--- config.mk ---
export PLATFORM = ihp-sg13g2
export DESIGN_NAME = l2_rr_arbiter
export DESIGN_NICKNAME = d
export VERILOG_FILES = /design/src/rtl/l2_arb_pkg.sv /design/src/rtl/l2_rr_arbiter_rr_picker.sv /design/src/rtl/l2_rr_arbiter.sv
export SDC_FILE = /design/constraint.sdc
export NUM_CORES = 1
export LEC_CHECK = 0
export ABC_AREA = 1
export BUFFER_PORTS_ARGS = -buffer_cell sg13g2_buf_2
export CAP_MARGIN = 5
export CORE_AREA = 20 20 459 462
export DETAILED_ROUTE_END_ITERATION = 6
export DIE_AREA = 0 0 479 482
export SYNTH_ARGS = -nofsm -noshare
export SYNTH_HDL_FRONTEND = slang
export SYNTH_SLANG_ARGS = --single-unit
--- constraint.sdc ---
create_clock -name clk -period 2.33 [get_ports clk]
set_input_delay 0.1165 -clock clk [delete_from_list [all_inputs] [get_ports clk]]
set_output_delay 0.1165 -clock clk [all_outputs]
set_load 0.02 [all_outputs]
--- src/rtl/l2_arb_pkg.sv ---
// Shared definitions for the L2 line-port arbiters.
//   StIdle / StBusy : arbiter FSM state encodings
//   ptr_width()     : width of a port index for a given port count (at least 1)
//   line_addr()     : line-granular address (byte address with the line offset removed)
package l2_arb_pkg;

    typedef logic [0:0] arb_state_t;

    localparam arb_state_t StIdle = 1'b0;
    localparam arb_state_t StBusy = 1'b1;

    function automatic int unsigned ptr_width(input int unsigned num_ports);
        return (num_ports > 1) ? $clog2(num_ports) : 1;
    endfunction

    function automatic logic [31:0] line_addr(input logic [31:0] addr,
                                              input int unsigned s_offset);
        return addr >> s_offset;
    endfunction

endpackage

--- src/rtl/l2_rr_arbiter_rr_picker.sv ---
// Combinational rotating-priority picker.
//   active     : per-port request vector
//   last_grant : most recently served port; search starts one above it and wraps
//   winner     : first active port in rotating order (0 when none active)
//   any_valid  : at least one port active
module rr_picker #(
    parameter int unsigned NUM_PORTS = 2,
    parameter int unsigned PTR_W     = 1
) (
    input  logic [NUM_PORTS-1:0] active,
    input  logic [PTR_W-1:0]     last_grant,
    output logic [PTR_W-1:0]     winner,
    output logic                 any_valid
);

    always_comb begin
        int idx;
        logic [PTR_W-1:0] idx_p;
        idx       = 0;
        idx_p     = '0;
        winner    = '0;
        any_valid = |active;
        // Walk from the farthest candidate back to the nearest so the nearest
        // active port (the highest rotating priority) is the last to write winner.
        for (int i = NUM_PORTS; i >= 1; i--) begin
            idx   = (int'(last_grant) + i) % int'(NUM_PORTS);
            idx_p = idx[PTR_W-1:0];
            if (active[idx_p]) begin
                winner = idx_p;
            end
        end
    end

endmodule

--- src/rtl/l2_rr_arbiter.sv ---
// Round-robin arbiter between line-granular masters (L1 caches, prefetcher, DMA)
// and the shared L2 line port, with same-line read coalescing.
//   clk, rst_n               : clock, asynchronous active-low reset
//   req_read/req_write       : per-port level requests, held until req_resp
//   req_address/req_wdata    : per-port byte address and write line
//   req_resp                 : per-port one-cycle completion
//   req_rdata                : read line broadcast to all ports
//   l2_read/l2_write         : downstream level request from the granted port
//   l2_address/l2_wdata      : downstream address and write line
//   l2_resp/l2_rdata         : downstream one-cycle completion and read line
module l2_rr_arbiter
    import l2_arb_pkg::*;
#(
    parameter int unsigned NUM_PORTS = 2,
    parameter int unsigned S_OFFSET  = 5,
    parameter int unsigned S_LINE    = 256
) (
    input  logic                              clk,
    input  logic                              rst_n,
    input  logic [NUM_PORTS-1:0]              req_read,
    input  logic [NUM_PORTS-1:0]              req_write,
    input  logic [NUM_PORTS-1:0][31:0]        req_address,
    input  logic [NUM_PORTS-1:0][S_LINE-1:0]  req_wdata,
    output logic [NUM_PORTS-1:0]              req_resp,
    output logic [S_LINE-1:0]                 req_rdata,
    output logic                              l2_read,
    output logic                              l2_write,
    output logic [31:0]                       l2_address,
    output logic [S_LINE-1:0]                 l2_wdata,
    input  logic                              l2_resp,
    input  logic [S_LINE-1:0]                 l2_rdata
);

    localparam int unsigned PtrW = ptr_width(NUM_PORTS);

    arb_state_t             state_q, state_d;
    logic [PtrW-1:0]        grant_q, grant_d;
    logic [PtrW-1:0]        last_q, last_d;

    logic [NUM_PORTS-1:0]   active;
    logic [PtrW-1:0]        winner;
    logic                   any_valid;
    logic                   busy;
    logic                   gnt_read;
    logic                   gnt_write;
    logic [31:0]            gnt_line;

    // A port asserting both read and write is served as a write.
    assign active = req_read | req_write;

    rr_picker #(
        .NUM_PORTS (NUM_PORTS),
        .PTR_W     (PtrW)
    ) u_picker (
        .active     (active),
        .last_grant (last_q),
        .winner     (winner),
        .any_valid  (any_valid)
    );

    always_comb begin
        state_d = state_q;
        grant_d = grant_q;
        last_d  = last_q;
        unique case (state_q)
            StIdle: begin
                if (any_valid) begin
                    grant_d = winner;
                    state_d = StBusy;
                end
            end
            StBusy: begin
                // Always return to idle: one dead cycle lets requesters deassert.
                if (l2_resp) begin
                    last_d  = grant_q;
                    state_d = StIdle;
                end
            end
            default: state_d = StIdle;
        endcase
    end

    always_ff @(posedge clk or negedge rst_n) begin
        if (!rst_n) begin
            state_q <= StIdle;
            grant_q <= '0;
            last_q  <= PtrW'(NUM_PORTS - 1);
        end else begin
            state_q <= state_d;
            grant_q <= grant_d;
            last_q  <= last_d;
        end
    end

    assign busy = (state_q == StBusy);

    // Live view of the granted port: if it drops its request the L2 strobes fall
    // while the grant itself is kept.
    assign gnt_write = busy & req_write[grant_q];
    assign gnt_read  = busy & req_read[grant_q] & ~req_write[grant_q];
    assign gnt_line  = line_addr(req_address[grant_q], S_OFFSET);

    assign l2_read    = gnt_read;
    assign l2_write   = gnt_write;
    assign l2_address = busy ? req_address[grant_q] : '0;
    assign l2_wdata   = busy ? req_wdata[grant_q] : '0;
    assign req_rdata  = busy ? l2_rdata : '0;

    always_comb begin
        req_resp = '0;
        if (busy && l2_resp) begin
            req_resp[grant_q] = 1'b1;
            // A completed read also satisfies any pure read of the same line.
            if (gnt_read) begin
                for (int j = 0; j < int'(NUM_PORTS); j++) begin
                    if (int'(grant_q) != j && req_read[j] && !req_write[j] &&
                        line_addr(req_address[j], S_OFFSET) == gnt_line) begin
                        req_resp[j] = 1'b1;
                    end
                end
            end
        end
    end

endmodule

After elaboration in Yosys (flattened, before gate mapping):

Cells that the tools add are included.

* register bits: 3
* output and inout bits: 548

* add/sub/neg operators: 2
* $lt $le $gt $ge: 4
* equality and inequality tests: 2
* multiplexer cells: 26
* bitwise operators: 7
* reductions and logical operators: 13

Operators by type and width (count)
* $mux W256: 4
* $mux W32: 3
* $eq A27 B27 Y1: 2
* $mux W1: 15
* $logic_and A1 B1 Y1: 8
* $lt A1 B2 Y1 const B: 3
* $mux W2: 2
* $reduce_and A2 Y1: 2
* $and A1 B1 Y1: 3
* $not A1 Y1: 3
* $add A1 B1 Y1 const B: 2
* $logic_not A1 Y1: 2
* $or A2 B2 Y2: 1
* $pmux W1 S2: 1
* $reduce_or A2 Y1: 1
* $demux W1 S1: 1
* $ge A1 B1 Y1 const B: 1

Logic depth before layout (Yosys ltp):

Gate-level depths: netlist of run 1.

* word-level depth: 7
* mapped depth: 13
* mapped depth without buffers: 11

Modules after synthesis:

Synthesis of run 1 repeated with hierarchy kept, for this count alone.

* cells, all modules: 1757
* area, all modules: 13840.2 sq um

By module, submodules not included
* l2_rr_arbiter: instances 1, cells each 1754, area an instance 13805.8 sq um, seq. area each 147.0 sq um
* rr_picker: instances 1, cells each 3, area an instance 34.5 sq um, seq. area each 0.0 sq um

Worst setup path after synthesis of run 1:

Ideal clock, no wire load.

* path kind: register to output
* start point: register grant_q
* end point: output req_resp[1]
* data arrival time: 977 ps
* setup slack: 1236 ps
* stages on the path, launching flop included: 12
* path buffers: 2
* path through: dfrbpq_1 buf_16 buf_16 nor2_2 a21oi_2 nor2_2 nand2_1 nor2_1 nand2_1 nor2b_2 nand2_2 a21oi_2

* elaborated cells between the ends (all ways): 22

RTL lines
* from (decl): line l2_rr_arbiter.sv:37 `logic [PtrW-1:0] grant_q, grant_d;`
* from (signal assigned): line l2_rr_arbiter.sv:90 `grant_q <= grant_d;`
* $mux W1 (not written as such) (2 in a row): line l2_rr_arbiter.sv:100 `assign gnt_read = busy & req_read[grant_q] & ~req_write[grant_q];`
* $and A1 B1 Y1 / $not A1 Y1 (equally long branches): line l2_rr_arbiter.sv:100
* $and A1 B1 Y1 (*): line l2_rr_arbiter.sv:100
* named net l2_read: line l2_rr_arbiter.sv:26 `output logic l2_read,`
* $mux W2 (*): line l2_rr_arbiter.sv:114 `if (gnt_read) begin`
* $mux W2 (*): line l2_rr_arbiter.sv:111 `if (busy && l2_resp) begin`
* to (decl): line l2_rr_arbiter.sv:24 `output logic [NUM_PORTS-1:0] req_resp,`

Mark *: on every way through the listed nets, which the timed path passes. The rest lies on a longest branch. The select of a mux whose other input is x is not followed.

Worst setup path in the final report of run 1:

* start point: register grant_q
* end point: output l2_wdata[154]

* cells in the longest elaborated chain, start to end: 3

RTL lines
* $mux W256 (not written as such) (2 in a row): line l2_rr_arbiter.sv:106 `assign l2_wdata = busy ? req_wdata[grant_q] : '0;`
* $mux W256: line l2_rr_arbiter.sv:106
* to (decl): line l2_rr_arbiter.sv:29 `output logic [S_LINE-1:0] l2_wdata,`

Every way passes these cells. The select of a mux whose other input is x is not followed.

==> results.json, run 1 <==
{
  "ys_ff_latch": 3,
  "power_density_mw_per_mm2": 196.6,
  "via_per_inst": 5.736,
  "yosysTopAreaCell": "inv_1",
  "cp.arrival_ns": 2.04,
  "grt_max_degree": 9,
  "fin_crit_ns": 2.158,
  "skew_ns": 0.00009924,
  "grt_overflow_total": 0,
  "avgSynthCellArea_sq_um": 7.957,
  "synth_area_leaders": "inv_1, o21ai_1, nand2_1, a21oi_1, nor3_1",
  "path_clk_slew_ns": 0.02,
  "netlist_area_sq_mm": 0.01396,
  "postCtsHoldBufs": 0,
  "final.setup.worst_slack_ns": 0.1722,
  "clk_latency_ns": 0.12,
  "h-tree-depth": 1,
  "hold_violations": 0,
  "drtPass1Iterations": 5,
  "place_hpwl_um": 196600,
  "cts_root_buffer": "buf_16",
  "cp.required_ns": 2.21,
  "ys_seq_area_share_pct": 1.053,
  "grt_usage_pct": 10.81,
  "antenna_found_initial": 48,
  "num_rows": 116,
  "utilization_pct": 13.94,
  "outcome": "completed",
  "drv_fanout": 0,
  "drt_iter0_drc": 1934,
  "syn_inst": 1754,
  "cts.sinks": 3,
  "hp-class": "in -> async",
  "io_buffer_count": 1386,
  "peakVddDrop_mv": 4.535,
  "finalSetupViolCount": 0,
  "fillers": 14930,
  "core_area_sq_mm": 0.1924,
  "yosys.area.top_type_share_pct": 21.22,
  "drive_gt1_share_pct": 44.64,
  "start_util_pct": 7.255,
  "area_delta_synth_final_pct": 92.20,
  "die_area_sq_mm": 0.2309,
  "finalInstanceArea_sq_mm": 0.02682,
  "vias": 18580,
  "max_cap_violations": 0,
  "clockBufferDepth": 2,
  "relSlewSlack_pct": 86.05,
  "route.antenna.remaining_nets": 0,
  "p_leak_nw": 10380,
  "drc_errors": 0,
  "place_congestion": 0.8244,
  "io_pins": 1387,
  "tritoncts": "built",
  "synth_cell_types": 25,
  "taps": 0,
  "grt_setup_unrepaired": "no",
  "dieHeight_um": 482,
  "routed_wl_um": 204700,
  "die_w_um": 479,
  "criticalPathCategory": "reg -> out",
  "nets": 4066,
  "postCtsSetupBuffers": 0,
  "grt_first_pass_wirelength_um": 241200,
  "setup.worst_path.start_class": "flip-flop",
  "grt_pass1_vias": 17390,
  "wire_per_inst_um": 63.19,
  "tightest_slew_ns": 0.3497,
  "tns_ns": 0,
  "cts_resized": 0,
  "path_max_fanout": 8,
  "synth.net_count": 2593,
  "end_kind": "output pin",
  "drv_slew": 0,
  "fin_crit_sh_pct": 92.61,
  "cts_made_buffers": 3,
  "total_power_mw": 5.275,
  "dp_slack_ns": 0.2717,
  "place_area_sq_mm": 0.02661,
  "yosysWarnings": 1,
  "max_freq_mhz": 463.4
}
[area by class of cell]
type	instances	area, sq um	share of cell area [%]
clock buffer	3	136.1	0.5073
timing repair buffer	1602	14260	53.17
antenna	13	70.76	0.2638
multi-input combinational	1072	9208	34.33
clock inverter	1	5.443	0.02029
inverter	545	2996	11.17
sequential	3	147.0	0.5479
[placed cells by master, fill, tap and decap left out, drive strengths merged]
cell / instances
inv: 546
buf: 1605
antennanp: 13
and2: 3
a21oi: 265
nand3: 29
nand4: 3
dfrbpq: 3
nor2b: 5
nor2: 69
nand2: 336
nand3b: 21
nand2b: 2
nor4: 1
nor3: 72
o21ai: 266
[report_power, final]
group / total (mW) / switching (mW) / internal, mW
registers: 0.0963 / 0.0158 / 0.0805
clock network: 0.233 / 0.0349 / 0.188
logic: 4.95 / 3.37 / 1.58
total: 5.27 / 3.42 / 1.85
[per-stage QoR]
step | hold WS (ns) | std cells
finish | 0.2053 | 3239
global route | 0.2314 | 3238
CTS | 0.2176 | 3226
detailed placement | 0.3007 | 3222
global placement | 0.3043 | 3222
floorplan | 0.2135 | 1754
[cell families (layout without fill, tap and decap cells)]
logic type,after synthesis,in the layout,share of synthesized area (%)
other cells,0,13,0
compound gates,531,531,34.59
simple gates,541,541,31.38
buf+inv,679,2151,32.97
flops,3,3,1.053
[worst paths after layout]
kind                                  start       endpoint  slack [ns]  cells after the start
worst max-delay path                grant_q  l2_wdata[154]        0.17                      7
worst min-delay path                  rst_n           busy        0.21                      1
worst max register to register         busy         last_q        1.07                      5
worst min register to register       last_q         last_q        0.31                      2
max in group asynchronous             rst_n        grant_q        2.10                      1
min in group clk                req_read[0]           busy        0.27                      3
[worst max-delay path, cell delays in order (launching register included)]
cell	delay (ns)
dfrbpq_1	0.37
buf_2	0.31
buf_1	0.21
buf_1	0.19
buf_1	0.22
o21ai_1	0.11
a21oi_1	0.28
buf_2	0.21
[synthesized netlist by cell type (all sizes together)]
cell type  number
inv           545
nand2         336
o21ai         266
a21oi         265
buf           134
nor3           72
nor2           69
nand3          29
nand3b         21
nor2b           5
and2            3
dfrbpq          3
nand4           3
nand2b          2
nor4            1
[sequential cells by signal, summed over array words and instances (netlist names)]
signal and count:
busy 1, last_q 1, grant_q 1
[layer usage]
layer / wire length, um / GRT usage [%]
Metal2: 94590 / 23.97
Metal3: 90900 / 17.30
Metal4: 16080 / 2.162
Metal5: 3114 / 0.5831
No activity file was read; power rests on OpenSTA's default activity.
==> run 2, diff against run 1 <==
--- a/config.mk
+++ b/config.mk
@@ -8,9 +8,12 @@
 export ABC_AREA = 1
 export BUFFER_PORTS_ARGS = -buffer_cell sg13g2_buf_2
 export CAP_MARGIN = 5
-export CORE_AREA = 20 20 459 462
+export CELL_PAD_IN_SITES_DETAIL_PLACEMENT = 1
+export CELL_PAD_IN_SITES_GLOBAL_PLACEMENT = 2
+export CORE_AREA = 20 20 449 452
 export DETAILED_ROUTE_END_ITERATION = 6
-export DIE_AREA = 0 0 479 482
+export DIE_AREA = 0 0 469 472
+export PLACE_DENSITY_LB_ADDON = 0.1
 export SYNTH_ARGS = -nofsm -noshare
 export SYNTH_HDL_FRONTEND = slang
 export SYNTH_SLANG_ARGS = --single-unit
==> run 2 against run 1 <==
Net effect: routed wire length shrank 15%; clock power is essentially flat; via count down 9.6%; maximum frequency increased by 9.4%; clock skew grew 0.00071 ns; count of clock-buffer cells in the layout stayed put; critical endpoint is now l2_wdata[25].
==> results.json, run 2 (same netlist as run 1, synthesis figures left out) <==
{
  "outcome": "completed",
  "drtPass1Iterations": 4,
  "cp.required_ns": 2.21,
  "cp.arrival_ns": 1.86,
  "crit_path_top_delay_cell": "dfrbpq_1",
  "start_util_pct": 7.623,
  "cts_made_buffers": 3,
  "tns_ns": 0,
  "peakVddDrop_mv": 3.431,
  "skew_ns": 0.0008070,
  "area_delta_synth_final_pct": 92.16,
  "taps": 0,
  "grt_pass1_vias": 17400,
  "dieHeight_um": 472,
  "max_cap_violations": 0,
  "max_freq_mhz": 506.8,
  "setup.worst_path.start_class": "flip-flop",
  "reg2reg_slack_ns": 1.44,
  "io_buffer_count": 1386,
  "cp_num_buf_inv": 7,
  "cts.sinks": 3,
  "route.antenna.remaining_nets": 0,
  "final_common_cell": "buf_2",
  "postCtsSetupBuffers": 0,
  "cts_root_buffer": "buf_16",
  "clk_latency_ns": 0.12,
  "grt_max_degree": 9,
  "drv_fanout": 0,
  "r2r_start": "grant_q",
  "tritoncts": "built",
  "routed_wl_um": 174400,
  "path_clk_slew_ns": 0.02,
  "drt_iter0_drc": 869,
  "nets": 4063,
  "drive_gt1_share_pct": 44.68,
  "die_w_um": 469,
  "postCtsHoldBufs": 0,
  "path_max_fanout": 8,
  "num_rows": 113,
  "h-tree-depth": 1,
  "dp_slack_ns": 0.4256,
  "cts_resized": 0,
  "fin_crit_sh_pct": 84.69,
  "crit_start": "grant_q",
  "p_leak_nw": 9545,
  "drc_errors": 0,
  "grt_setup_unrepaired": "no",
  "fin_cells": 3244,
  "die_area_sq_mm": 0.2214,
  "finalSetupViolCount": 0,
  "hp-class": "in -> async",
  "grt_overflow_total": 0,
  "fillers": 15150,
  "hold_violations": 0,
  "wire_per_inst_um": 53.76,
  "grt_usage_pct": 9.651,
  "via_per_inst": 5.174,
  "vias": 16790,
  "antenna_found_initial": 58,
  "place_hpwl_um": 166200,
  "dp_cells": 3219,
  "core_area_sq_mm": 0.1831,
  "final.setup.worst_slack_ns": 0.3568,
  "tightest_slew_ns": 0.3342,
  "criticalPathCategory": "reg -> out",
  "drv_slew": 0,
  "place_congestion": 0.7084,
  "clockBufferDepth": 2,
  "power_density_mw_per_mm2": 178.3,
  "cp_cell_sequence": "buf_2 -> buf_2 -> buf_8 -> buf_1 -> buf_1 -> buf_1 -> o21ai_1 -> a21oi_1 -> buf_2",
  "fin_crit_ns": 1.973,
  "path_delay_family": "buffers and inverters",
  "io_pins": 1387,
  "relSlewSlack_pct": 86.67,
  "grt_first_pass_wirelength_um": 214400,
  "end_kind": "output pin",
  "slowest_delay_ns": 0.38,
  "seqCellArea_sq_um": 147.0,
  "multi_input_area_sq_mm": 0.009208,
  "layout_common_cells": "buf_2, inv_1, nand2_1, o21ai_1, a21oi_1"
}
[run 2: final cells by class]
class                      instances  share of cell area, %
sequential                         3                 0.5480
timing repair buffer            1599                  52.99
multi-input combinational       1072                  34.33
antenna                           21                 0.4262
clock inverter                     1                0.02030
clock buffer                       3                 0.5074
inverter                         545                  11.17
[run 2: routing by layer]
layer | up-vias | part of all wire (%) | global-route usage (%) | wire (um)
Metal5 | - | 0.36 | 0.09111 | 623
Metal3 | 341 | 47 | 16.48 | 81770
Metal2 | 8148 | 51 | 22.47 | 89000
Metal4 | 74 | 1.7 | 0.08632 | 3013
Metal1 | 8223 | - | - | -
[run 2: path summary, 6_finish.rpt]
kind / to / cells after the start
max: l2_wdata[25] / 9
min: grant_q / 1
max reg2reg: last_q / 4
min reg2reg: last_q / 2
max in group asynchronous: busy / 1
min in group clk: busy / 3
[run 2: worst reg2reg max path, stage delays in order, from the launching register on]
cell	delay, ns
dfrbpq_1	0.38
inv_16	0.08
buf_1	0.16
nand2_1	0.10
o21ai_1	0.05
[run 2: power by group]
group	internal [mW]	switching, mW	total [mW]
clock	0.188	0.0359	0.233
sequential	0.0805	0.0143	0.0948
combinational	1.57	2.88	4.45
total	1.84	2.93	4.78
[run 2: per-stage QoR]
stage	hold slack (ns)	instance area (sq um)	util [%]	power [mW]
floorplan	0.2135	13960	-	2.394
global placement	0.3104	26560	14.51	4.615
CTS	0.2088	26700	14.59	4.851
detailed placement	0.3065	26560	14.51	4.610
global route	0.2112	26790	14.63	5.190
finish	0.2119	26820	14.65	4.783
==> run 3, diff against run 2 <==
--- a/config.mk
+++ b/config.mk
@@ -10,9 +10,9 @@
 export CAP_MARGIN = 5
 export CELL_PAD_IN_SITES_DETAIL_PLACEMENT = 1
 export CELL_PAD_IN_SITES_GLOBAL_PLACEMENT = 2
-export CORE_AREA = 20 20 449 452
+export CORE_AREA = 20 20 460 463
 export DETAILED_ROUTE_END_ITERATION = 6
-export DIE_AREA = 0 0 469 472
+export DIE_AREA = 0 0 480 483
 export PLACE_DENSITY_LB_ADDON = 0.1
 export SYNTH_ARGS = -nofsm -noshare
 export SYNTH_HDL_FRONTEND = slang
==> constraint.sdc (replaced) <==
create_clock -name clk -period 1.75 [get_ports clk]
set_input_delay 0.0875 -clock clk [delete_from_list [all_inputs] [get_ports clk]]
set_output_delay 0.0875 -clock clk [all_outputs]
set_load 0.02 [all_outputs]
==> run 3 against run 2 <==
Net effect: final cell count up 0.99%; power up 37%; via count up 0.16%; non-clock buffer count up 44; sequential share of layout area about the same; sequential power up 19%; utilization down 0.47 points; clock power up 31%; die area up 4.7%; flip-flop and latch count unchanged; register-to-register slack worse by 0.73 ns.
==> results.json, run 3 (same netlist as run 1, synthesis figures left out) <==
{
  "tritoncts": "built",
  "taps": 0,
  "grt.busiest_layer": "Metal2",
  "p_leak_nw": 10140,
  "utilization_pct": 14.18,
  "path_delay_family": "simple AND/OR/NAND/NOR gates",
  "cts_made_buffers": 3,
  "finalSetupViolCount": 0,
  "setup.worst_path.start_class": "flip-flop",
  "path_clk_slew_ns": 0.02,
  "area_delta_synth_final_pct": 95.90,
  "antenna_found_initial": 41,
  "dieHeight_um": 483,
  "nets": 4107,
  "die_w_um": 480,
  "drive_gt1_share_pct": 45.45,
  "clockBufferDepth": 2,
  "cp.arrival_ns": 1.50,
  "postCtsHoldBufs": 0,
  "drc_errors": 0,
  "route.antenna.remaining_nets": 0,
  "drv_fanout": 0,
  "clk_latency_ns": 0.12,
  "start_util_pct": 7.239,
  "num_rows": 116,
  "hp-class": "in -> async",
  "grt_max_degree": 9,
  "finalInstanceArea_sq_mm": 0.02734,
  "drv_slew": 0,
  "final_common_cell": "buf_2",
  "place_congestion": 0.6393,
  "crit_top_cell": "nand2_1",
  "peakVddDrop_mv": 5.173,
  "fin_cells": 3276,
  "fin_crit_ns": 1.587,
  "total_power_mw": 6.536,
  "criticalPathCategory": "reg -> out",
  "max_freq_mhz": 630.1,
  "layout_common_cells": "buf_2, inv_1, nand2_1, o21ai_1, a21oi_1",
  "wire_per_inst_um": 53.81,
  "grt_pass1_vias": 17620,
  "drtPass1Iterations": 5,
  "place_area_sq_mm": 0.02708,
  "io_pins": 1387,
  "cts.sinks": 3,
  "h-tree-depth": 1,
  "slowest_delay_ns": 0.20,
  "relSlewSlack_pct": 91.27,
  "drt_iter0_drc": 879,
  "cp_num_buf_inv": 4,
  "via_per_inst": 5.132,
  "grt_overflow_total": 0,
  "end_kind": "output pin",
  "max_cap_violations": 0,
  "routed_wl_um": 176300,
  "die_area_sq_mm": 0.2318,
  "skew_ns": 0.0002971,
  "io_buffer_count": 1386,
  "grt_setup_unrepaired": "yes",
  "cp.required_ns": 1.66,
  "grtUsagemetal3_pct": 15.25,
  "power_density_mw_per_mm2": 239.1,
  "hold_violations": 0,
  "core_area_sq_mm": 0.1928,
  "fin_crit_sh_pct": 90.68,
  "path_max_fanout": 8,
  "dp_cells": 3260,
  "vias": 16810,
  "grt_usage_pct": 9.293,
  "cts_root_buffer": "buf_16",
  "place_hpwl_um": 168000,
  "crit_path_top_delay_cell": "dfrbpq_1",
  "outcome": "completed",
  "tightest_slew_ns": 0.2190,
  "tns_ns": 0,
  "grt_first_pass_wirelength_um": 216100,
  "cp_cell_sequence": "buf_8 -> buf_2 -> buf_1 -> nor2_1 -> nand2_1 -> nand2_1 -> nor3_1 -> nand2_1 -> nor3_2 -> nand2_2 -> a21oi_2 -> buf_2",
  "use_metal2_pct": 21.73,
  "metal4_usage_pct": 0.3921,
  "fillers": 15830
}
## run 3: cell count changes in the layout (fill, tap and decap cells not counted), sizes merged
cell       change
antennanp     -12
buf           +44
## run 3: stage by stage
stage | hold slack (ns) | worst slack, ns
4_1_cts | 0.1870 | 0.01513
6_report | 0.1868 | 0.1631
2_1_floorplan | 0.1845 | 0.6850
5_1_grt | 0.1960 | -0.02188
3_3_place_gp | 0.3016 | 0.08314
3_5_place_dp | 0.3127 | -0.2358
## run 3: path summary, 6_finish.rpt
check                       startpoint           to  slack [ns]  cells after the start
setup / recovery               grant_q  req_resp[1]        0.16                     12
hold / removal                   rst_n         busy        0.19                      1
setup reg to reg                  busy         busy        0.71                      4
hold reg to reg                 last_q       last_q        0.33                      2
max in group asynchronous        rst_n       last_q        1.54                      1
min in group clk           req_read[1]         busy        0.25                      3
## run 3: what timing repair did
item	in CTS	in global routing
resized for setup	4	13
endpoints found under the setup margin	70	43
gates cloned	0	0
setup buffers	3	0
## run 3: cell type report
type | count | area (sq um) | area share, %
clock inverters | 1 | 5.443 | 0.01991
flip-flops and latches | 3 | 148.8 | 0.5442
inverters | 545 | 2996 | 10.96
repair buffers | 1643 | 14790 | 54.11
multi-input cells | 1072 | 9212 | 33.69
clock buffers | 3 | 136.1 | 0.4977
diodes | 9 | 48.99 | 0.1792
## run 3: where the power goes
| group | internal (mW) | switching [mW] |
|---|---|---|
| logic | 2.20 | 3.91 |
| registers | 0.108 | 0.00544 |
| clock network | 0.250 | 0.0461 |
| total | 2.56 | 3.96 |
## run 3: layer usage
metal	routed length, um	vias to the layer above	share of wire (%)
Metal1	-	8303	-
Metal4	4105	72	2.3
Metal5	1313	-	0.74
Metal3	80870	359	46
Metal2	89980	8079	51
